`config.mk`:
```
export PLATFORM = asap7
export DESIGN_NAME = coeff_unpack_buffer
export DESIGN_NICKNAME = d
export VERILOG_FILES = /design/src/rtl/coeff_unpack_pkg.sv /design/src/rtl/coeff_unpack_buffer_shift_buf.sv /design/src/rtl/coeff_unpack_buffer.sv
export SDC_FILE = /design/constraint.sdc
export NUM_CORES = 1
export LEC_CHECK = 0
export BUFFER_PORTS_ARGS = -buffer_cell BUFx2_ASAP7_75t_R
export CAP_MARGIN = 10
export CORE_MARGIN = 1
export CORE_UTILIZATION = 60
export CORNER = TC
export CTS_CLUSTER_DIAMETER = 25
export DETAILED_ROUTE_END_ITERATION = 7
export PLACE_DENSITY = 0.81
export SLEW_MARGIN = 10
export SYNTH_ARGS = -nofsm -noshare
export SYNTH_HDL_FRONTEND = slang
export SYNTH_HIERARCHICAL = 1
export SYNTH_MINIMUM_KEEP_SIZE = 0
export SYNTH_SLANG_ARGS = --single-unit
export TNS_END_PERCENT = 20
```
`constraint.sdc`:
```
# times in ps, capacitances in fF
create_clock -name clk -period 866 [get_ports clk]
set_clock_uncertainty 15 [all_clocks]
set_input_delay 43.3 -clock clk [delete_from_list [all_inputs] [get_ports clk]]
set_output_delay 43.3 -clock clk [all_outputs]
set_load 2 [all_outputs]
```
`src/rtl/coeff_unpack_pkg.sv`:
```
// Shared constants, FSM state type and word byte-swap helper for the coefficient unpacker.
// Byte swapping of incoming words is enabled by defining COEFF_UNPACK_BYTE_SWAP_EN.
package coeff_unpack_pkg;

  localparam int WORD_W  = 64;
  localparam int COEFF_W = 13;
  localparam int NCOEFF  = 256;
  localparam int BUF_W   = 80;
  localparam int NWORDS  = NCOEFF * COEFF_W / WORD_W;

  localparam int FILL_W = $clog2(BUF_W + 1);
  localparam int WCNT_W = $clog2(NWORDS + 1);
  localparam int CCNT_W = $clog2(NCOEFF + 1);
  localparam int IDX_W  = $clog2(NCOEFF);

  // A word may only be inserted if it still fits above the bits left after this cycle's pop.
  localparam logic [FILL_W-1:0] PUSH_LIMIT = FILL_W'(BUF_W - WORD_W - COEFF_W + 13);

  typedef enum logic [1:0] {
    IDLE = 2'd0,
    RUN  = 2'd1,
    DONE = 2'd2
  } state_t;

  function automatic logic [WORD_W-1:0] byte_swap(input logic [WORD_W-1:0] w);
    logic [WORD_W-1:0] r;
    r = '0;
    for (int i = 0; i < WORD_W / 8; i++) begin
      r[8*i +: 8] = w[WORD_W-8-8*i +: 8];
    end
    return r;
  endfunction

endpackage

```
`src/rtl/coeff_unpack_buffer_shift_buf.sv`:
```
// Shift buffer datapath: pops one coefficient off the bottom and appends whole words
// at the current fill level, in the same cycle if both are requested.
module unpack_shift_buf
  import coeff_unpack_pkg::*;
(
  input  logic                clk,
  input  logic                rst,
  input  logic                clear,
  input  logic                pop,
  input  logic                push,
  input  logic [WORD_W-1:0]   word,
  output logic [COEFF_W-1:0]  head,
  output logic [FILL_W-1:0]   fill,
  output logic [FILL_W-1:0]   fill_after_pop
);

  logic [BUF_W-1:0]  buf_reg;
  logic [BUF_W-1:0]  buf_next;
  logic [BUF_W-1:0]  buf_shifted;
  logic [FILL_W-1:0] fill_reg;
  logic [FILL_W-1:0] fill_next;

  // Bits at and above fill are kept at zero (shifts bring in zeros, clear zeroes all),
  // so a plain OR is enough to merge the new word in.
  always_comb begin
    fill_after_pop = pop ? (fill_reg - FILL_W'(COEFF_W)) : fill_reg;
    buf_shifted    = pop ? (buf_reg >> COEFF_W) : buf_reg;
    buf_next       = buf_shifted;
    fill_next      = fill_after_pop;
    if (push) begin
      buf_next  = buf_shifted | (BUF_W'(word) << fill_after_pop);
      fill_next = fill_after_pop + FILL_W'(WORD_W);
    end
    if (clear) begin
      buf_next  = '0;
      fill_next = '0;
    end
  end

  always_ff @(posedge clk or negedge rst) begin
    if (!rst) begin
      buf_reg  <= '0;
      fill_reg <= '0;
    end else begin
      buf_reg  <= buf_next;
      fill_reg <= fill_next;
    end
  end

  assign head = buf_reg[COEFF_W-1:0];
  assign fill = fill_reg;

endmodule

```
`src/rtl/coeff_unpack_buffer.sv`:
```
// Streaming unpacker of densely packed 13-bit coefficients from 64-bit words.
// Define COEFF_UNPACK_BYTE_SWAP_EN to byte-reverse each word (big-endian memory image).
module coeff_unpack_buffer
  import coeff_unpack_pkg::*;
(
  input  logic               clk,
  input  logic               rst,
  input  logic               start,
  input  logic [WORD_W-1:0]  word_in,
  input  logic               word_valid,
  output logic               word_ready,
  output logic [COEFF_W-1:0] coeff_out,
  output logic               coeff_valid,
  input  logic               coeff_ready,
  output logic [IDX_W-1:0]   coeff_idx,
  output logic               busy,
  output logic               done
);

  state_t             state_reg;
  state_t             state_next;
  logic [WCNT_W-1:0]  word_cnt_reg;
  logic [WCNT_W-1:0]  word_cnt_next;
  logic [CCNT_W-1:0]  coeff_cnt_reg;
  logic [CCNT_W-1:0]  coeff_cnt_next;

  logic               pop;
  logic               push;
  logic               last_pop;
  logic               clear;
  logic [FILL_W-1:0]  fill;
  logic [FILL_W-1:0]  fill_after_pop;
  logic [WORD_W-1:0]  word_ins;

`ifdef COEFF_UNPACK_BYTE_SWAP_EN
  assign word_ins = byte_swap(word_in);
`else
  assign word_ins = word_in;
`endif

  assign coeff_valid = (state_reg == RUN) && (fill >= FILL_W'(COEFF_W))
                       && (coeff_cnt_reg < CCNT_W'(NCOEFF));
  assign pop         = coeff_valid && coeff_ready;
  assign word_ready  = (state_reg == RUN) && (word_cnt_reg < WCNT_W'(NWORDS))
                       && (fill_after_pop <= PUSH_LIMIT);
  assign push        = word_valid && word_ready;
  assign last_pop    = pop && (coeff_cnt_reg == CCNT_W'(NCOEFF - 1));

  // Leftover bits are dropped on the way into DONE; the start clear covers the next run.
  assign clear = ((state_reg == IDLE) && start) || last_pop;

  unpack_shift_buf u_shift_buf (
    .clk            (clk),
    .rst            (rst),
    .clear          (clear),
    .pop            (pop),
    .push           (push),
    .word           (word_ins),
    .head           (coeff_out),
    .fill           (fill),
    .fill_after_pop (fill_after_pop)
  );

  always_comb begin
    state_next     = state_reg;
    word_cnt_next  = word_cnt_reg;
    coeff_cnt_next = coeff_cnt_reg;
    unique case (state_reg)
      IDLE: begin
        if (start) begin
          state_next     = RUN;
          word_cnt_next  = '0;
          coeff_cnt_next = '0;
        end
      end
      RUN: begin
        if (push) word_cnt_next = word_cnt_reg + 1'b1;
        if (pop) coeff_cnt_next = coeff_cnt_reg + 1'b1;
        if (last_pop) state_next = DONE;
      end
      DONE: begin
        state_next = IDLE;
      end
      default: begin
        state_next = IDLE;
      end
    endcase
  end

  always_ff @(posedge clk or negedge rst) begin
    if (!rst) begin
      state_reg     <= IDLE;
      word_cnt_reg  <= '0;
      coeff_cnt_reg <= '0;
    end else begin
      state_reg     <= state_next;
      word_cnt_reg  <= word_cnt_next;
      coeff_cnt_reg <= coeff_cnt_next;
    end
  end

  assign coeff_idx = coeff_cnt_reg[IDX_W-1:0];
  assign busy      = (state_reg != IDLE);
  assign done      = (state_reg == DONE);

endmodule

```
`asap7_excerpts/config.mk`:
```
# Some lines of asap7/config.mk
# A value set with ?= is a default, which the design's own settings replace.
export DONT_USE_CELLS          = *x1p*_ASAP7* *xp*_ASAP7*
export DONT_USE_CELLS          += SDF* ICG*
export PLACE_DENSITY ?= 0.60
export MIN_ROUTING_LAYER       ?= M2
export MIN_CLK_ROUTING_LAYER   ?= M4
export MAX_ROUTING_LAYER       ?= M7
```
`asap7_excerpts/tech.lef`:
```
# Some lines of asap7/lef/asap7_tech_1x_201209.lef
LAYER M2
  TYPE ROUTING ;
  DIRECTION HORIZONTAL ;
  WIDTH 0.018 ;
  PITCH 0.045 0.036 ;
END M2
LAYER M3
  TYPE ROUTING ;
  DIRECTION VERTICAL ;
  PITCH 0.036 ;
  WIDTH 0.018 ;
END M3
LAYER M4
  TYPE ROUTING ;
  DIRECTION HORIZONTAL ;
  PITCH 0.048 ;
  WIDTH 0.024 ;
END M4
LAYER M5
  TYPE ROUTING ;
  DIRECTION VERTICAL ;
  PITCH 0.048 ;
  WIDTH 0.024 ;
END M5
LAYER M6
  TYPE ROUTING ;
  DIRECTION HORIZONTAL ;
  PITCH 0.064 ;
  WIDTH 0.032 ;
END M6
LAYER M7
  TYPE ROUTING ;
  DIRECTION VERTICAL ;
  PITCH 0.064 ;
  WIDTH 0.032 ;
  TYPE ROUTING ;
  DIRECTION VERTICAL ;
END M7
# Some lines of asap7/lef/asap7sc7p5t_28_R_1x_220121a.lef
SITE asap7sc7p5t
  CLASS CORE ;
  SIZE 0.054 BY 0.270 ;
END asap7sc7p5t
```
`asap7_excerpts/setRC.tcl`:
```
# Some lines of asap7/setRC.tcl
# kohm/um and fF/um, for estimates until the routed wires are extracted.
set_layer_rc -layer M2 -resistance 4.62311E-02 -capacitance 1.84542E-01
set_layer_rc -layer M3 -resistance 3.63251E-02 -capacitance 1.53955E-01
set_layer_rc -layer M4 -resistance 2.03083E-02 -capacitance 1.89434E-01
set_layer_rc -layer M5 -resistance 1.93005E-02 -capacitance 1.71593E-01
set_layer_rc -layer M6 -resistance 1.18619E-02 -capacitance 1.76146E-01
set_layer_rc -layer M7 -resistance 1.25311E-02 -capacitance 1.47030E-01
set_wire_rc -signal -resistance 3.23151E-02 -capacitance 1.73323E-01
set_wire_rc -clock -resistance 5.13971E-02 -capacitance 1.44549E-01
```
`asap7_excerpts/cells.lib`:
```
/* An excerpt, not the whole library; the values are those that the flow read. It holds, for a
   selection of cell families, the type with the most total area after synthesis (run 1). Some cells
   of the worst setup path after layout (run 1) are included. Some of that path's arcs have their
   delay table, with only the index points near the path's slews and loads. Where several tables fit
   an arc's edges, the slowest sets its delay; tables that set no delay on this path are left out.
   Units and nominal conditions, the same in each file, are given once. Everything else is left out.
   */
/* asap7/lib/NLDM/asap7sc7p5t_INVBUF_RVT_TT_nldm_220122.lib.gz */
library (asap7sc7p5t_INVBUF_RVT_TT_nldm_211120) {
  delay_model : table_lookup;
  capacitive_load_unit (1,ff);
  leakage_power_unit : "1pW";
  time_unit : "1ps";
  voltage_unit : "1V";
  nom_temperature : 25;
  nom_voltage : 0.7;
  operating_conditions (PVT_0P7V_25C) {
    process : 1;
    temperature : 25;
    voltage : 0.7;
  }
  lu_table_template (delay_template_7x7_x1) {
    variable_1 : input_net_transition;
    variable_2 : total_output_net_capacitance;
  }
  cell (INVx1_ASAP7_75t_R) {
    area : 0.04374;
    pin (Y) {
      direction : output;
      function : "!A";
      timing () {
        related_pin : "A";
        timing_sense : negative_unate;
        timing_type : combinational;
        cell_rise (delay_template_7x7_x1) {
          index_1 ("40, 80, 160");
          index_2 ("0.72, 1.44, 2.88");
          values ( \
            "15.6899, 20.6986, 28.2361", \
            "21.0838, 28.1233, 38.7407", \
            "28.5652, 38.3047, 53.061" \
          );
        }
      }
    }
    pin (A) {
      direction : input;
      capacitance : 0.619928;
      rise_capacitance : 0.619928;
      fall_capacitance : 0.619647;
    }
  }
}
/* asap7/lib/NLDM/asap7sc7p5t_OA_RVT_TT_nldm_211120.lib.gz */
library (asap7sc7p5t_OA_RVT_TT_nldm_211120) {
  lu_table_template (delay_template_7x7_x1) {
    variable_1 : input_net_transition;
    variable_2 : total_output_net_capacitance;
  }
  cell (OA211x2_ASAP7_75t_R) {
    area : 0.11664;
    pin (Y) {
      direction : output;
      function : "(A1 * B * C) + (A2 * B * C)";
      timing () {
        related_pin : "A1";
        timing_sense : positive_unate;
        timing_type : combinational;
        cell_rise (delay_template_7x7_x1) {
          index_1 ("20, 40, 80");
          index_2 ("1.44, 2.88, 5.76");
          values ( \
            "30.5091, 34.6449, 41.5378", \
            "36.2462, 40.3988, 47.3054", \
            "44.6327, 48.8613, 55.8159" \
          );
        }
      }
    }
    pin (A1) {
      direction : input;
      capacitance : 0.488092;
      rise_capacitance : 0.483123;
      fall_capacitance : 0.488092;
    }
    pin (A2) {
      direction : input;
      capacitance : 0.516908;
      rise_capacitance : 0.516651;
      fall_capacitance : 0.516908;
    }
    pin (B) {
      direction : input;
      capacitance : 0.393812;
      rise_capacitance : 0.393812;
      fall_capacitance : 0.387549;
    }
    pin (C) {
      direction : input;
      capacitance : 0.404454;
      rise_capacitance : 0.404454;
      fall_capacitance : 0.395856;
    }
  }
}
/* asap7/lib/NLDM/asap7sc7p5t_SEQ_RVT_TT_nldm_220123.lib */
library (asap7sc7p5t_SEQ_RVT_TT_nldm_220123) {
  lu_table_template (delay_template_7x7) {
    variable_1 : input_net_transition;
    variable_2 : total_output_net_capacitance;
  }
  cell (DFFASRHQNx1_ASAP7_75t_R) {
    area : 0.37908;
    leakage_power () {
      value : 288.555;
    }
    pin (QN) {
      direction : output;
      function : "IQN";
      timing () {
        related_pin : "CLK";
        timing_sense : non_unate;
        timing_type : rising_edge;
        cell_fall (delay_template_7x7) {
          index_1 ("20, 40");
          index_2 ("2.88, 5.76, 11.52");
          values ( \
            "72.3062, 85.7377, 107.359", \
            "77.9739, 91.4094, 113.046" \
          );
        }
      }
    }
    pin (CLK) {
      direction : input;
      capacitance : 0.462899;
      rise_capacitance : 0.462899;
      fall_capacitance : 0.461096;
    }
    pin (D) {
      direction : input;
      capacitance : 0.561679;
      rise_capacitance : 0.561679;
      fall_capacitance : 0.558755;
    }
    pin (RESETN) {
      direction : input;
      capacitance : 0.73979;
      rise_capacitance : 0.73979;
      fall_capacitance : 0.737324;
    }
    pin (SETN) {
      direction : input;
      capacitance : 1.07945;
      rise_capacitance : 1.07724;
      fall_capacitance : 1.07945;
    }
    ff (IQN,IQNN) {
      clear : "!SETN";
      clocked_on : "CLK";
      next_state : "!D";
      preset : "!RESETN";
    }
  }
}
/* asap7/lib/NLDM/asap7sc7p5t_SIMPLE_RVT_TT_nldm_211120.lib.gz */
library (asap7sc7p5t_SIMPLE_RVT_TT_nldm_211120) {
  lu_table_template (delay_template_7x7_x1) {
    variable_1 : input_net_transition;
    variable_2 : total_output_net_capacitance;
  }
  cell (AND2x2_ASAP7_75t_R) {
    area : 0.08748;
    leakage_power () {
      value : 149.786;
    }
    pin (Y) {
      direction : output;
      function : "(A * B)";
      timing () {
        related_pin : "B";
        timing_sense : positive_unate;
        timing_type : combinational;
        cell_rise (delay_template_7x7_x1) {
          index_1 ("160, 320");
          index_2 ("1.44, 2.88, 5.76, 11.52");
          values ( \
            "44.7857, 48.6958, 55.1477, 66.9493", \
            "55.5272, 59.9823, 66.7524, 78.5316" \
          );
        }
      }
    }
    pin (A) {
      direction : input;
      capacitance : 0.483326;
      rise_capacitance : 0.483326;
      fall_capacitance : 0.470103;
    }
    pin (B) {
      direction : input;
      capacitance : 0.526322;
      rise_capacitance : 0.526025;
      fall_capacitance : 0.526322;
    }
  }
  cell (OR3x1_ASAP7_75t_R) {
    area : 0.08748;
    leakage_power () {
      value : 98.7865;
    }
    pin (Y) {
      direction : output;
      function : "(A) + (B) + (C)";
    }
    pin (A) {
      direction : input;
      capacitance : 0.591509;
      rise_capacitance : 0.591509;
      fall_capacitance : 0.589412;
    }
    pin (B) {
      direction : input;
      capacitance : 0.553062;
      rise_capacitance : 0.541743;
      fall_capacitance : 0.553062;
    }
    pin (C) {
      direction : input;
      capacitance : 0.553348;
      rise_capacitance : 0.540973;
      fall_capacitance : 0.553348;
    }
  }
  cell (OR5x1_ASAP7_75t_R) {
    area : 0.11664;
    pin (Y) {
      direction : output;
      function : "(A) + (B) + (C) + (D) + (E)";
      timing () {
        related_pin : "C";
        timing_sense : positive_unate;
        timing_type : combinational;
        cell_fall (delay_template_7x7_x1) {
          index_1 ("20, 40, 80");
          index_2 ("1.44, 2.88");
          values ( \
            "50.6988, 57.9767", \
            "54.5835, 61.8386", \
            "61.1034, 68.5777" \
          );
        }
      }
    }
    pin (A) {
      direction : input;
      capacitance : 0.516661;
      rise_capacitance : 0.516661;
      fall_capacitance : 0.515297;
    }
    pin (B) {
      direction : input;
      capacitance : 0.469667;
      rise_capacitance : 0.458156;
      fall_capacitance : 0.469667;
    }
    pin (C) {
      direction : input;
      capacitance : 0.468006;
      rise_capacitance : 0.456165;
      fall_capacitance : 0.468006;
    }
    pin (D) {
      direction : input;
      capacitance : 0.468636;
      rise_capacitance : 0.457041;
      fall_capacitance : 0.468636;
    }
    pin (E) {
      direction : input;
      capacitance : 0.505944;
      rise_capacitance : 0.493509;
      fall_capacitance : 0.505944;
    }
  }
  cell (XNOR2x2_ASAP7_75t_R) {
    area : 0.16038;
    pin (Y) {
      direction : output;
      function : "(A * B) + (!A * !B)";
      timing () {
        related_pin : "B";
        timing_sense : positive_unate;
        timing_type : combinational;
        when : "A";
        cell_rise (delay_template_7x7_x1) {
          index_1 ("10, 20");
          index_2 ("2.88, 5.76, 11.52, 23.04");
          values ( \
            "27.6292, 34.0974, 45.9548, 68.9524", \
            "30.9165, 37.3785, 49.2335, 72.2339" \
          );
        }
      }
    }
    pin (A) {
      direction : input;
      capacitance : 0.972655;
      rise_capacitance : 0.968393;
      fall_capacitance : 0.972655;
    }
    pin (B) {
      direction : input;
      capacitance : 0.940348;
      rise_capacitance : 0.940348;
      fall_capacitance : 0.83577;
    }
  }
}
```
* Word-level counts from Yosys, hierarchy flattened
Cells that the tools add are included.
** Word-level totals
- Input port bits :: 69
- Output and inout bits :: 25
- Logic and storage cells :: 52
- Register bits :: 104
** Cells by class
- Bitwise operators :: 1
- Order comparisons :: 4
- Reduce and logical (&&, ||, !) cells :: 15
- Muxes and demuxes :: 15
- Eq/ne operators :: 7
- Shift operators :: 1
- Add/sub/neg operators :: 4
** Operators with widths (count)
- 2-to-1 mux 80 bit :: 3
- OR 80 bit :: 1
- << shifter 64 x 7 -> 80 bit :: 1
- 2-to-1 mux 7 bit :: 3
- 2-to-1 mux 9 bit :: 2
- one-hot mux 9 bit (2 select lines) :: 1
- 2-to-1 mux 6 bit :: 2
- one-hot mux 6 bit (2 select lines) :: 1
- adder 9 x 1 -> 9 bit, second input constant :: 1
- equality test 9 x 8 -> 1 bit, second input constant :: 1
- < comparator 9 bit, second input constant :: 1
- logical AND 1 bit :: 8
- != test 2 bit, second input constant :: 4
- adder 7 bit, second input constant :: 1
- greater-or-equal comparator 7 x 4 -> 1 bit, second input constant :: 1
- <= comparator 7 x 5 -> 1 bit, second input constant :: 1
- subtractor 7 x 4 -> 7 bit, second input constant :: 1
- adder 6 x 1 -> 6 bit, second input constant :: 1
- < comparator 6 bit, second input constant :: 1
- AND reduction 3 bit :: 2
- 2-to-1 mux 2 bit :: 2
- one-hot mux 2 bit (2 select lines) :: 1
- nonzero test 2 bit :: 2
- equality test 2 x 1 -> 1 bit, second input constant :: 1
- other kinds (4) :: 4

* Logic depth before layout (Yosys ltp)
Gate-level depths: netlist (run 1).
- Depth in word-level cells :: 10
- Mapped depth :: 21
- Depth with buffers taken out :: 17

* By module
The synthesis (run 1) kept the hierarchy.
** By module, submodules not included
- unpack_shift_buf :: seq. area each 32.980 um2, area each 154.081 um2, cells an instance 1322, instances 1
- coeff_unpack_buffer :: seq. area each 6.444 um2, area each 17.336 um2, cells an instance 133, instances 1

* Worst setup path after synthesis (run 1)
Ideal clock, no wire load.
- Path type :: register to register
- Start point :: reg u_shift_buf.fill_reg[0] (netlist: u_shift_buf/fill[0])
- End point :: reg u_shift_buf.buf_reg[58]
- Required time :: 822.5 ps
- Path buffers :: 5
- Slack :: 133.8 ps
- Library setup time :: 28.5 ps
- Arrival :: 688.7 ps
- Clock period less this slack :: 732.2 ps
- Cell stages (with the launch flop) :: 22
- Path through :: DFFASRHQNx1 > BUFx6f > INVx1 > OA211x2 > OR2x2 > AND2x4 > BUFx2 > AO21x1 > NAND2x2 > INVx2 > BUFx3 > BUFx2 > OR4x1 > AND2x2 > OR3x2 > INVx4 > BUFx2 > AND3x1 > NAND2x1 > OR3x1 > OA211x2 > AOI21x1
** Between the ends
- Cells in the longest elaborated chain, start to end :: 10
- Elaborated cells on any way between the ends :: 16
- Those cells by class :: 1 x add/sub; 2 x order compare; 1 x shift; 4 x mux; 1 x bitwise; 7 x reduce/logical
** Ends and longest elaborated chain
- start: declaration :: RTL line coeff_unpack_buffer_shift_buf.sv:20 : logic [FILL_W-1:0] fill_reg;
- start signal: assignment :: RTL line coeff_unpack_buffer_shift_buf.sv:46 : fill_reg <= fill_next;
- greater-or-equal comparator 7 x 4 -> 1 bit :: RTL line coeff_unpack_buffer.sv:41 : assign coeff_valid = (state_reg == RUN) && (fill >= FILL_W'(COEFF_W))
- logical AND 1 bit :: RTL line coeff_unpack_buffer.sv:41
- logical AND 1 bit :: RTL line coeff_unpack_buffer.sv:42 : && (coeff_cnt_reg < CCNT_W'(NCOEFF));
- logical AND 1 bit :: RTL line coeff_unpack_buffer.sv:43 : assign pop = coeff_valid && coeff_ready;
- net pop :: RTL line coeff_unpack_buffer.sv:27 : logic pop;
- 2-to-1 mux 7 bit :: RTL line coeff_unpack_buffer_shift_buf.sv:26 : fill_after_pop = pop ? (fill_reg - FILL_W'(COEFF_W)) : fill_reg;
- net fill_after_pop[3] :: RTL line coeff_unpack_buffer.sv:32 : logic [FILL_W-1:0] fill_after_pop;
- <= comparator 7 x 5 -> 1 bit :: RTL line coeff_unpack_buffer.sv:45 : && (fill_after_pop <= PUSH_LIMIT);
- logical AND 1 bit :: RTL line coeff_unpack_buffer.sv:45
- logical AND 1 bit :: RTL line coeff_unpack_buffer.sv:46 : assign push = word_valid && word_ready;
- net push :: RTL line coeff_unpack_buffer.sv:28 : logic push;
- 2-to-1 mux 80 bit :: RTL line coeff_unpack_buffer_shift_buf.sv:30 : if (push) begin
- 2-to-1 mux 80 bit :: RTL line coeff_unpack_buffer_shift_buf.sv:34 : if (clear) begin
- net u_shift_buf.buf_next[58] :: RTL line coeff_unpack_buffer_shift_buf.sv:18 : logic [BUF_W-1:0] buf_next;
- end signal: assignment :: RTL line coeff_unpack_buffer_shift_buf.sv:45 : buf_reg <= buf_next;
- end: declaration :: RTL line coeff_unpack_buffer_shift_buf.sv:17 : logic [BUF_W-1:0] buf_reg;
The timed path passes the listed nets, and every way through them passes these cells.
A chain may end at the register's enable or synchronous reset.

* Final worst setup path (run 1)
- Start point :: reg u_shift_buf.fill_reg[0] (netlist: u_shift_buf/fill[0])
- End point :: reg u_shift_buf.buf_reg[59]
Same word-level chain as after synthesis.

* The excerpt's cells in the synthesized netlist (run 1)
** Cells by type
- DFFASRHQNx1 :: count 104, area 39.424 um2
- AND2x2 :: count 207, area 18.108 um2
- OR3x1 :: count 170, area 14.872 um2
- OA211x2 :: count 36, area 4.199 um2
- INVx1 :: count 70, area 3.062 um2
- XNOR2x2 :: count 4, area 0.642 um2
- OR5x1 :: count 3, area 0.350 um2
- other types (41) :: count 861, area 90.760 um2
- all cells :: count 1455, area 171.417 um2

* Worst setup path after layout (run 1), arc by arc
Loads are pin plus wire capacitance. Wire resistance can move a delay away from a plain table lookup.
** Launch
- Path type :: register to register
- Clock arrival at the launching flip-flop :: 70.2 ps
** Arcs
- DFFASRHQNx1 :: arc CLK to QN, edges rise to fall, wire delay to the input 0.0 ps, input slew 32.1 ps, fanout 13, load 11.27 fF, arc delay 109.3 ps, arrival at the output 179.5 ps
- INVx1 :: arc A to Y, edges fall to rise, wire delay to the input 0.9 ps, input slew 95.2 ps, fanout 2, load 1.28 fF, arc delay 28.3 ps, arrival at the output 208.8 ps
- OA211x2 :: arc A1 to Y, edges rise to rise, wire delay to the input 0.1 ps, input slew 33.0 ps, fanout 2, load 1.63 fF, arc delay 34.8 ps, arrival at the output 243.7 ps
- OR2x2 :: arc A to Y, edges rise to rise, wire delay to the input 0.1 ps, input slew 15.3 ps, fanout 7, load 5.40 fF, arc delay 30.6 ps, arrival at the output 274.4 ps
- AND2x4 :: arc A to Y, edges rise to rise, wire delay to the input 1.0 ps, input slew 29.2 ps, fanout 45, load 36.47 fF, arc delay 48.8 ps, arrival at the output 324.1 ps
- AND4x1 :: arc A to Y, edges rise to rise, wire delay to the input 16.8 ps, input slew 106.8 ps, fanout 1, load 1.14 fF, arc delay 48.5 ps, arrival at the output 389.4 ps
- XNOR2x2 :: arc B to Y, edges rise to rise, wire delay to the input 0.1 ps, input slew 19.8 ps, fanout 11, load 8.83 fF, arc delay 43.1 ps, arrival at the output 432.6 ps
- INVx1 :: arc A to Y, edges rise to fall, wire delay to the input 0.4 ps, input slew 46.3 ps, fanout 8, load 6.04 fF, arc delay 37.6 ps, arrival at the output 470.6 ps
- OR5x1 :: arc C to Y, edges fall to fall, wire delay to the input 0.3 ps, input slew 50.0 ps, fanout 4, load 2.82 fF, arc delay 63.1 ps, arrival at the output 534.1 ps
- OR3x2 :: arc C to Y, edges fall to fall, wire delay to the input 0.2 ps, input slew 32.2 ps, fanout 2, load 2.99 fF, arc delay 44.9 ps, arrival at the output 579.2 ps
- INVx4 :: arc A to Y, edges fall to rise, wire delay to the input 0.2 ps, input slew 20.2 ps, fanout 12, load 8.69 fF, arc delay 17.6 ps, arrival at the output 597.0 ps
- AND3x1 :: arc A to Y, edges rise to rise, wire delay to the input 1.1 ps, input slew 24.6 ps, fanout 23, load 18.80 fF, arc delay 96.2 ps, arrival at the output 694.3 ps
- AND2x2 :: arc B to Y, edges rise to rise, wire delay to the input 10.9 ps, input slew 183.5 ps, fanout 6, load 4.13 fF, arc delay 52.9 ps, arrival at the output 758.1 ps
- AO32x1 :: arc A3 to Y, edges rise to rise, wire delay to the input 0.8 ps, input slew 27.5 ps, fanout 1, load 1.43 fF, arc delay 30.6 ps, arrival at the output 789.5 ps
- OA31x2 :: arc A3 to Y, edges rise to rise, wire delay to the input 0.2 ps, input slew 19.8 ps, fanout 1, load 0.75 fF, arc delay 27.5 ps, arrival at the output 817.1 ps
** At the end point
- Arrival :: 817.2 ps
- Required time :: 902.9 ps
- Slack :: 85.7 ps

==> flow_summary_export.csv, run 1 <==
group,metric,value,unit
cts,cts_resized,0,
synthesis,synthXorXnorAreaFrac,0.00468,
synthesis,synth-simple-area-share,0.398,
detailed_routing,routed-via-count,15200,
grt,overflow,0,
detailed_routing,m3_length,2250,um
cts,cts_tree,"done",
floorplan,die_h,18.9,um
sta,worstMarginPinSlew,243,ps
grt,grt_pass1_vias,12700,
sta,period_needed,780,ps
worst_setup_path,start_kind,"register",
detailed_routing,routed_wl,4780,um
detailed_routing,drtIter0Drc,495,
synthesis,synthArstFlopShare,1.00,
cts,cts_buffers,9,
worst_setup_path,crit_fanout,45,
synthesis,synth_comb_area_leader,"simple AND/OR/NAND/NOR gates",
floorplan,start_util,0.608,
placed_design,place_ws,110,ps
layout,fill_cells,1558,
synthesis,yosysTopAreaCell,"DFFASRHQNx1",
sta,finalHoldViolations,0,
layout,area_delta_synth_final,4.75,%
detailed_routing,viasPerCell,9.06,
sta,period_share,0.901,
synthesis,ys_warn_count,33,
worst_setup_path,crit_required,903,ps
layout,layout-drive-gt1-share,0.375,
floorplan,rows,62,
cts,path_clk_slew,32,ps
cts,cts_buffer_depth,2,
detailed_routing,ant_nets,0,
worst_setup_path,setup.worst_path.class,"register to register",
sta,maxSlewViolCount,0,
detailed_routing,wl_per_cell,2.85,um
detailed_routing,routedLengthm2,1490,um
synthesis,syn_inst,1455,
cts,cts_max_level,3,
synthesis,synth.most_common_cell,"AND2x2",
synthesis,syn_area,171,um^2
sta,setup_viol,0,
worst_setup_path,crit_slowest_cell,"DFFASRHQNx1",
worst_setup_path,cpMostUsedCell,"INVx1",
detailed_routing,m4_length,882,um
sta,slew_headroom,0.240,
detailed_routing,drc,0,
synthesis,synth_seq_cells,104,
floorplan,ios,94,
synthesis,ys.flop_type,"DFFASRHQNx1",
synthesis,synth_commonest_cells,"207 x AND2x2, 170 x OR3x1, 133 x AND3x1",
detailed_routing,first_pass_iters,4,
synthesis,seq_area_frac_synth,0.230,
job,maxCapViolations,0,
layout,antenna_cells,0,
floorplan,dieWidth,18.9,um
cts,root_buffer,"BUFx4",
placed_design,portBuffers,93,
sta,fin_ws,85.7,ps
synthesis,synth_compound_area_frac,0.285,
placed_design,placed_cell_area,177,um^2
placed_design,gp_congestion,0.671,
floorplan,core_area,282,um^2
placed_design,hpwl,3680,um
synthesis,yosys.area.top_type_share,0.230,
layout,largest_reg_flops,80,
layout,final_cell_area,180,um^2
sta,fin_setup_tns,0,ps
worst_setup_path,crit_family,"simple AND/OR/NAND/NOR gates",
worst_setup_path,slowest_delay,109,ps
grt,grt_pass1_wl,7070,um
floorplan,die-area,357,um^2
worst_setup_path,path_cells,"INVx1, OA211x2, OR2x2, AND2x4, AND4x1, XNOR2x2, INVx1, OR5x1, OR3x2, INVx4, AND3x1, AND2x2, AO32x1, OA31x2",
cts,clkSinkCount,104,
cts,postCtsSetupBuffers,0,
grt,grt_max_degree,76,
hold_path,hp-class,"primary input to asynchronous set/reset pin",
synthesis,yosysUniqueCellTypes,48,
grt,grt.total_usage,0.156,
synthesis,synth_area_per_cell,0.118,um^2
worst_setup_path,cp.buffers_inverters,3,
layout,nets,1618,
sta,fmax,1280,MHz
worst_setup_path,cp.arrival,817,ps
cts,clk_latency,70,ps
synthesis,netlist_top_cells_area,"DFFASRHQNx1 23%, AND2x2 11%, OR3x1 8.7%",
outcome,status,"finished clean",
sta,rsz0062_at_grt,"no",
synthesis,synthAdderAreaFrac,0,
worst_setup_path,setup.worst_path.end_class,"register",
-- final timing paths --
path                                               start                                 to  slack (ps)  cells after the start
max in group asynchronous                            rst  u_shift_buf/buf_reg[59]$_DFF_PN0_         691                      4
hold reg to reg             coeff_cnt_reg[8]$_DFFE_PN0P_       coeff_cnt_reg[8]$_DFFE_PN0P_          51                      1
hold / removal                                       rst        word_cnt_reg[3]$_DFFE_PN0P_           5                      3
setup / recovery           u_shift_buf/fill[0]$_DFF_PN0_  u_shift_buf/buf_reg[59]$_DFF_PN0_          86                     14
setup reg to reg           u_shift_buf/fill[0]$_DFF_PN0_  u_shift_buf/buf_reg[59]$_DFF_PN0_          86                     14
min in group clk                              word_valid        word_cnt_reg[0]$_DFFE_PN0P_           9                      4
-- timing repair --
| item | 4_1_cts | 5_1_grt |
|---|---|---|
| hold endpoints to repair | 57 | 0 |
| setup endpoints to repair | 0 | 0 |
| hold buffers | 4 | 0 |
-- layout by cell type (no fill, tap or decap), types with 17 or more instances in the layout --
cell type and n:
OR2x2 23, DFFASRHQNx1 104, NOR3x1 38, AOI21x1 30
OR3x1 170, AND2x2 207, AO33x2 27, BUFx2 96
AO21x1 93, AO221x1 28, AND3x1 133, OA21x2 94
OA211x2 36, BUFx3 17, NAND2x1 76, INVx1 68
NOR2x1 41, TIEHIx1 104
-- worst register-to-register path: cells and delay by family, from the launching register on --
family | cells | stage delay [ps]
AO/OA/AOI/OAI | 3 | 94
buffers and inverters | 3 | 85
XOR/XNOR | 1 | 43
AND/OR/NAND/NOR | 7 | 415
flip-flops | 1 | 109
-- metrics by stage --
step | hold WS, ps | std cells | util
finish | 4.79 | 1678 | 0.637
global route | 6.67 | 1678 | 0.637
CTS | 8.03 | 1678 | 0.637
detailed placement | 51.5 | 1658 | 0.629
global placement | 51.8 | 1658 | 0.629
floorplan | 7.14 | 1557 | -
-- routing by layer --
layer  track usage  vias to the layer above  part of all wire
M1               -                     5368                 -
M7               0                        -                 0
M6               0                        0                 0
M3           0.305                     1663              0.47
M2           0.379                     7999              0.31
M4          0.0477                      174              0.18
M5          0.0307                        0             0.033
-- cell type report --
cell class	instances	area (um^2)	share of cell area
multi-input combinational	1140	118	0.657
clock inverter	5	0.656	0.00365
inverter	76	3.47	0.0193
timing repair buffer	114	8.63	0.0481
sequential	104	39.4	0.220
clock buffer	11	1.30	0.00723
tap	124	3.62	0.0201
tie	104	4.55	0.0253
-- cells by family after synthesis --
kind of cell	after synthesis
XOR/XNOR	5
buffers and inverters	209
other	2
AO/OA/AOI/OAI	405
flip-flops	104
AND/OR/NAND/NOR	730
Power of run 1 is left out: the tool's default activity adds up to more than one toggle a clock period on the data nets, which glitch-free logic cannot reach.
==> inputs of run 2 (changes only) <==
ABC_AREA = 1   (was unset)
==> flow_summary_export.csv, run 2 <==
group,metric,value,unit
cts,clk_latency,70,ps
layout,layout-drive-gt1-share,0.162,
pwr,ir_drop,0.00572,V
layout,mostFrequentLayoutCells,"300 x OAI21x1, 271 x AOI21x1, 225 x NOR2x1",
sta,period_needed,830,ps
layout,nets,1783,
job,maxCapViolations,0,
sta,worstMarginPinSlew,321,ps
cts,cts_buffers,9,
sta,slew_headroom,-0.00433,
floorplan,die_h,19.6,um
worst_setup_path,rr_worst_depth,16,
detailed_routing,routed-via-count,14600,
placed_design,placed_cells,1826,
pwr,swShare,0.617,
detailed_routing,drtIter0Drc,330,
grt,grt_max_degree,88,
grt,grt_pass1_vias,12700,
outcome,status,"complete, but fails checks",
worst_setup_path,crit_fanout,68,
synthesis,synth_area_per_cell,0.116,um^2
worst_setup_path,r2r_setup_slack,36,ps
pwr,power,0.00203,W
synthesis,synthArstFlopShare,1.00,
synthesis,syn_inst,1612,
detailed_routing,ant_nets,0,
worst_setup_path,setup.worst_path.end_class,"register",
synthesis,synth_commonest_cells,"300 x OAI21x1, 271 x AOI21x1, 225 x NOR2x1",
layout,largest_reg_flops,80,
layout,fin_cells,1847,
hold_path,min_path_cells,4,
sta,maxSlewViolCount,7,
cts,hold_buffers,4,
layout,antenna_cells,0,
grt,grt.total_usage,0.139,
cts,cts_tree,"done",
grt,grt_pass1_wl,6840,um
cts,root_buffer,"BUFx4",
floorplan,die-area,385,um^2
placed_design,hpwl,3500,um
floorplan,core_area,303,um^2
pwr,power_density,10400,nW/um^2
cts,path_clk_slew,33,ps
sta,setup_viol,0,
synthesis,yosysUniqueCellTypes,33,
grt,overflow,0,
hold_path,hp-class,"primary input to register",
pwr,pwr-share-seq,0.131,
detailed_routing,routed_wl,4430,um
floorplan,ios,94,
sta,finalHoldViolations,0,
cts,cts_resized,0,
layout,area_delta_synth_final,4.47,%
pwr,intPower,0.000776,W
detailed_routing,routedLengthm2,1520,um
pwr,leakagePower,136,nW
worst_setup_path,r2r-end,"u_shift_buf/buf_reg[79]$_DFF_PN0_",
pwr,power_frac_comb,0.832,
pwr,netSwitchingPower,0.00125,W
floorplan,rows,64,
detailed_routing,m3_length,2170,um
detailed_routing,wl_per_cell,2.40,um
floorplan,start_util,0.614,
worst_setup_path,r2r-start,"u_shift_buf/fill[0]$_DFF_PN0_",
layout,final_common_cell,"OAI21x1",
synthesis,ys_warn_count,33,
pwr,clock_power_share,0.037,
floorplan,dieWidth,19.6,um
cts,cts_buffer_depth,2,
layout,fill_cells,1696,
outcome,violations,"max-slew violations",
placed_design,portBuffers,93,
synthesis,synth.most_common_cell,"OAI21x1",
sta,period_share,0.959,
detailed_routing,m4_length,648,um
hold_path,hold_path_end,"coeff_cnt_reg[8]$_DFFE_PN0P_",
cts,cts_max_level,3,
worst_setup_path,cp.arrival,864,ps
synthesis,seq_area_frac_synth,0.212,
sta,rsz0062_at_grt,"no",
synthesis,yosysTopAreaCell,"DFFASRHQNx1",
worst_setup_path,start_kind,"register",
sta,fin_setup_tns,0,ps
worst_setup_path,crit_required,900,ps
placed_design,gp_congestion,0.640,
cts,postCtsSetupBuffers,0,
layout,final_cell_area,195,um^2
detailed_routing,drc,0,
detailed_routing,first_pass_iters,4,
synthesis,synth_seq_cells,104,
cts,clkSinkCount,104,
sta,fmax,1200,MHz
synthesis,yosys.area.top_type_share,0.212,
synthesis,ys.flop_type,"DFFASRHQNx1",
detailed_routing,viasPerCell,7.90,
placed_design,placed_cell_area,192,um^2
synthesis,netlist_top_cells_area,"DFFASRHQNx1 21%, OAI21x1 19%, AOI21x1 17%",
synthesis,syn_area,186,um^2
worst_setup_path,setup.worst_path.class,"register to register",
hold_path,min_from,"start",
## run 2: stage by stage
step,worst slack [ps],utilization,hold slack [ps]
finish,35.9,0.642,7.90
global placement,144,0.634,43.9
global route,48.1,0.642,5.28
floorplan,214,-,7.14
detailed placement,132,0.634,43.3
CTS,122,0.640,5.67
## run 2: power groups by stage
stage / clock network (W) / registers (W) / logic, W
after global placement: 0 / 0.000268 / 0.00163
after floorplan: 0 / 0.000260 / 0.00149
after global routing: 0.0000782 / 0.000269 / 0.00174
final: 0.0000755 / 0.000265 / 0.00169
after CTS: 0.0000748 / 0.000265 / 0.00164
after detailed placement: 0 / 0.000270 / 0.00164
## run 2: cell families after synthesis
group	count (synthesis)	share of synthesized area
AO/OA/AOI/OAI	719	0.438
XOR/XNOR	12	0.0103
buffers and inverters	275	0.0960
flip-flops	104	0.212
other	2	0.000470
AND/OR/NAND/NOR	500	0.244
## run 2: layout make-up
| class | count | area, um^2 | share of cell area |
|---|---|---|---|
| clock inverters | 4 | 0.554 | 0.00285 |
| repair buffers | 117 | 9.59 | 0.0493 |
| multi-input cells | 1231 | 129 | 0.662 |
| inverters | 147 | 6.71 | 0.0345 |
| well taps | 128 | 3.73 | 0.0192 |
| clock buffers | 12 | 1.14 | 0.00584 |
| tie cells | 104 | 4.55 | 0.0234 |
| flip-flops and latches | 104 | 39.4 | 0.203 |
## run 2: layer usage
layer,vias up,track usage,share of wire
M2,7944,0.342,0.34
M7,-,0,0
M1,5423,-,-
M6,0,0,0
M3,1149,0.274,0.49
M4,82,0.0410,0.15
M5,0,0.0218,0.019
## run 2: critical path, cell delays in order (launching register included)
cell	delay [ps]
DFFASRHQNx1	101
INVx1	21
NOR2x1	17
NOR2x1	13
OAI21x1	26
NOR2x2	41
NAND2x1	34
XOR2x2	36
BUFx6f	28
INVx3	174
BUFx6f	63
OAI21x1	26
AOI21x1	25
OAI21x1	27
AOI21x1	22
OAI21x1	14
AOI21x1	15
## run 2: worst max path at each step
stage | start | to | cells after the start
after floorplan | u_shift_buf/fill[1]$_DFF_PN0_ | u_shift_buf/buf_reg[39]$_DFF_PN0_ | 22
after global placement | u_shift_buf/fill[0]$_DFF_PN0_ | u_shift_buf/buf_reg[35]$_DFF_PN0_ | 21
after detailed placement | u_shift_buf/fill[0]$_DFF_PN0_ | u_shift_buf/buf_reg[47]$_DFF_PN0_ | 21
after CTS | u_shift_buf/fill[0]$_DFF_PN0_ | u_shift_buf/buf_reg[41]$_DFF_PN0_ | 21
after global routing | u_shift_buf/fill[0]$_DFF_PN0_ | u_shift_buf/buf_reg[62]$_DFF_PN0_ | 16
final | u_shift_buf/fill[0]$_DFF_PN0_ | u_shift_buf/buf_reg[79]$_DFF_PN0_ | 16
(Power assumes the default switching activity.)
==> inputs of run 3 (changes only) <==
CTS_CLUSTER_DIAMETER = unset   (was 25)
PLACE_DENSITY = 0.82   (was 0.81)
==> flow_summary_export.csv, run 3 (synthesis results as in run 2) <==
group,metric,value,unit
outcome,status,"finished clean",
layout,nets,1784,
cts,cts_buffers,9,
job,maxCapViolations,0,
layout,layout-drive-gt1-share,0.162,
worst_setup_path,cp.arrival,849,ps
detailed_routing,drtIter0Drc,285,
worst_setup_path,startpoint,"u_shift_buf/fill[0]$_DFF_PN0_",
sta,finalHoldViolations,0,
worst_setup_path,cp.buffers_inverters,7,
sta,holdWs,0.324,ps
worst_setup_path,cpMostUsedCell,"NOR2x1",
worst_setup_path,setup.worst_path.class,"register to register",
sta,rsz0062_at_grt,"no",
floorplan,ios,94,
pwr,ir_drop,0.00682,V
placed_design,portBuffers,93,
cts,cts_tree,"done",
cts,path_clk_slew,31,ps
grt,grt_pass1_wl,6820,um
grt,grt_pass1_vias,12900,
floorplan,start_util,0.614,
cts,postCtsSetupBuffers,0,
placed_design,hpwl,3470,um
floorplan,die_h,19.6,um
cts,root_buffer,"BUFx4",
detailed_routing,ant_nets,0,
pwr,intPower,0.000778,W
sta,worstMarginPinSlew,307,ps
worst_setup_path,slowest_delay,100,ps
worst_setup_path,start_kind,"register",
layout,area_delta_synth_final,4.72,%
detailed_routing,drc,0,
hold_path,hp-class,"primary input to asynchronous set/reset pin",
cts,clkSinkCount,104,
cts,cts_buffer_depth,2,
detailed_routing,routed_wl,4360,um
sta,period_share,0.942,
grt,overflow,0,
worst_setup_path,crit_required,899,ps
pwr,swShare,0.616,
sta,maxSlewViolCount,0,
worst_setup_path,path_cells,"INVx1, NOR2x1, NOR2x1, OAI21x1, NOR2x2, INVx2, AOI21x1, NAND2x1, XOR2x2, NOR2x1, INVx1, NOR2x1, NAND2x2, NOR3x2, INVx1, BUFx3, NOR2x1, BUFx3, NAND2x1, INVx2, AOI221x1, AOI21x1",
layout,mostFrequentLayoutCells,"300 x OAI21x1, 271 x AOI21x1, 225 x NOR2x1",
worst_setup_path,crit_family,"buffers and inverters",
placed_design,place_ws,69.7,ps
sta,fmax,1230,MHz
sta,period_needed,816,ps
cts,clk_latency,69,ps
worst_setup_path,r2r-start,"u_shift_buf/fill[0]$_DFF_PN0_",
worst_setup_path,setup.worst_path.end_class,"register",
detailed_routing,viasPerCell,7.85,
floorplan,die-area,385,um^2
grt,grt.total_usage,0.139,
layout,antenna_cells,0,
detailed_routing,wl_per_cell,2.36,um
pwr,power_density,10400,nW/um^2
detailed_routing,first_pass_iters,4,
detailed_routing,routed-via-count,14500,
pwr,power,0.00202,W
pwr,clock_power_share,0.037,
layout,largest_reg_flops,80,
placed_design,gp_congestion,0.635,
sta,fin_ws,50.0,ps
floorplan,rows,64,
floorplan,core_area,303,um^2
pwr,power_frac_comb,0.833,
pwr,leakagePower,137,nW
pwr,netSwitchingPower,0.00125,W
sta,slew_headroom,0.0396,
layout,final_common_cell,"OAI21x1",
pwr,pwr-share-seq,0.131,
cts,cts_max_level,3,
worst_setup_path,crit_slowest_cell,"INVx2",
floorplan,dieWidth,19.6,um
grt,grt_max_degree,82,
worst_setup_path,crit_fanout,33,
sta,fin_setup_tns,0,ps
sta,setup_viol,0,
layout,utilization,0.643,
## run 3: cell count changes in the layout (fill, tap and decap cells not counted), sizes merged
| cell | change |
|---|---|
| BUF | -2 |
| INV | +2 |
## run 3: area by class of cell
| type | count | area (um^2) |
|---|---|---|
| Clock inverter | 6 | 0.744 |
| Sequential cell | 104 | 39.4 |
| Multi-Input combinational cell | 1231 | 129 |
| Clock buffer | 9 | 0.919 |
| Tie cell | 104 | 4.55 |
| Inverter | 147 | 6.71 |
| Timing Repair Buffer | 118 | 10.1 |
| Fill cell | 1634 | 108 |
| Tap cell | 128 | 3.73 |
## run 3: repair_timing
item,in CTS,in global routing
gates resized for setup,0,0
hold endpoints to repair,57,0
hold buffers,4,0
endpoints found under the setup margin,0,0
## run 3: final timing paths
| check | slack [ps] | endpoint | depth (start not counted) |
|---|---|---|---|
| worst max-delay path | 50 | u_shift_buf/buf_reg[37]$_DFF_PN0_ | 22 |
| worst min-delay path | 0.3 | coeff_cnt_reg[6]$_DFFE_PN0P_ | 3 |
| worst max register to register | 50 | u_shift_buf/buf_reg[37]$_DFF_PN0_ | 22 |
| worst min register to register | 43 | coeff_cnt_reg[8]$_DFFE_PN0P_ | 1 |
| max in group asynchronous | 656 | u_shift_buf/buf_reg[57]$_DFF_PN0_ | 4 |
| min in group clk | 10 | coeff_cnt_reg[8]$_DFFE_PN0P_ | 4 |
## run 3: worst min-delay path, stage by stage
cell and delay (ps):
BUFx2 13, BUFx2 16, BUFx3 54
## run 3: metal layers
metal  part of all wire  up-vias  global-route usage  routed length, um
M3                 0.48     1138               0.270               2090
M6                    0        0                   0                  0
M1                    -     5424                   -                  -
M2                 0.34     7849               0.332               1480
M4                 0.15       96              0.0413                654
M5                0.032        0              0.0342                141
M7                    0        -                   0                  0
## run 3: power groups by stage
stage	clock network, W	logic [W]	registers (W)
6_report	0.0000742	0.00168	0.000265
5_1_grt	0.0000773	0.00174	0.000269
4_1_cts	0.0000734	0.00164	0.000265
3_5_place_dp	0	0.00164	0.000270
3_3_place_gp	0	0.00163	0.000268
2_1_floorplan	0	0.00149	0.000260
## run 3: per-stage QoR
stage | std cells | area [um^2]
final | 1847 | 195
after global routing | 1847 | 195
after CTS | 1844 | 194
after detailed placement | 1825 | 192
after global placement | 1825 | 192
after floorplan | 1714 | 191
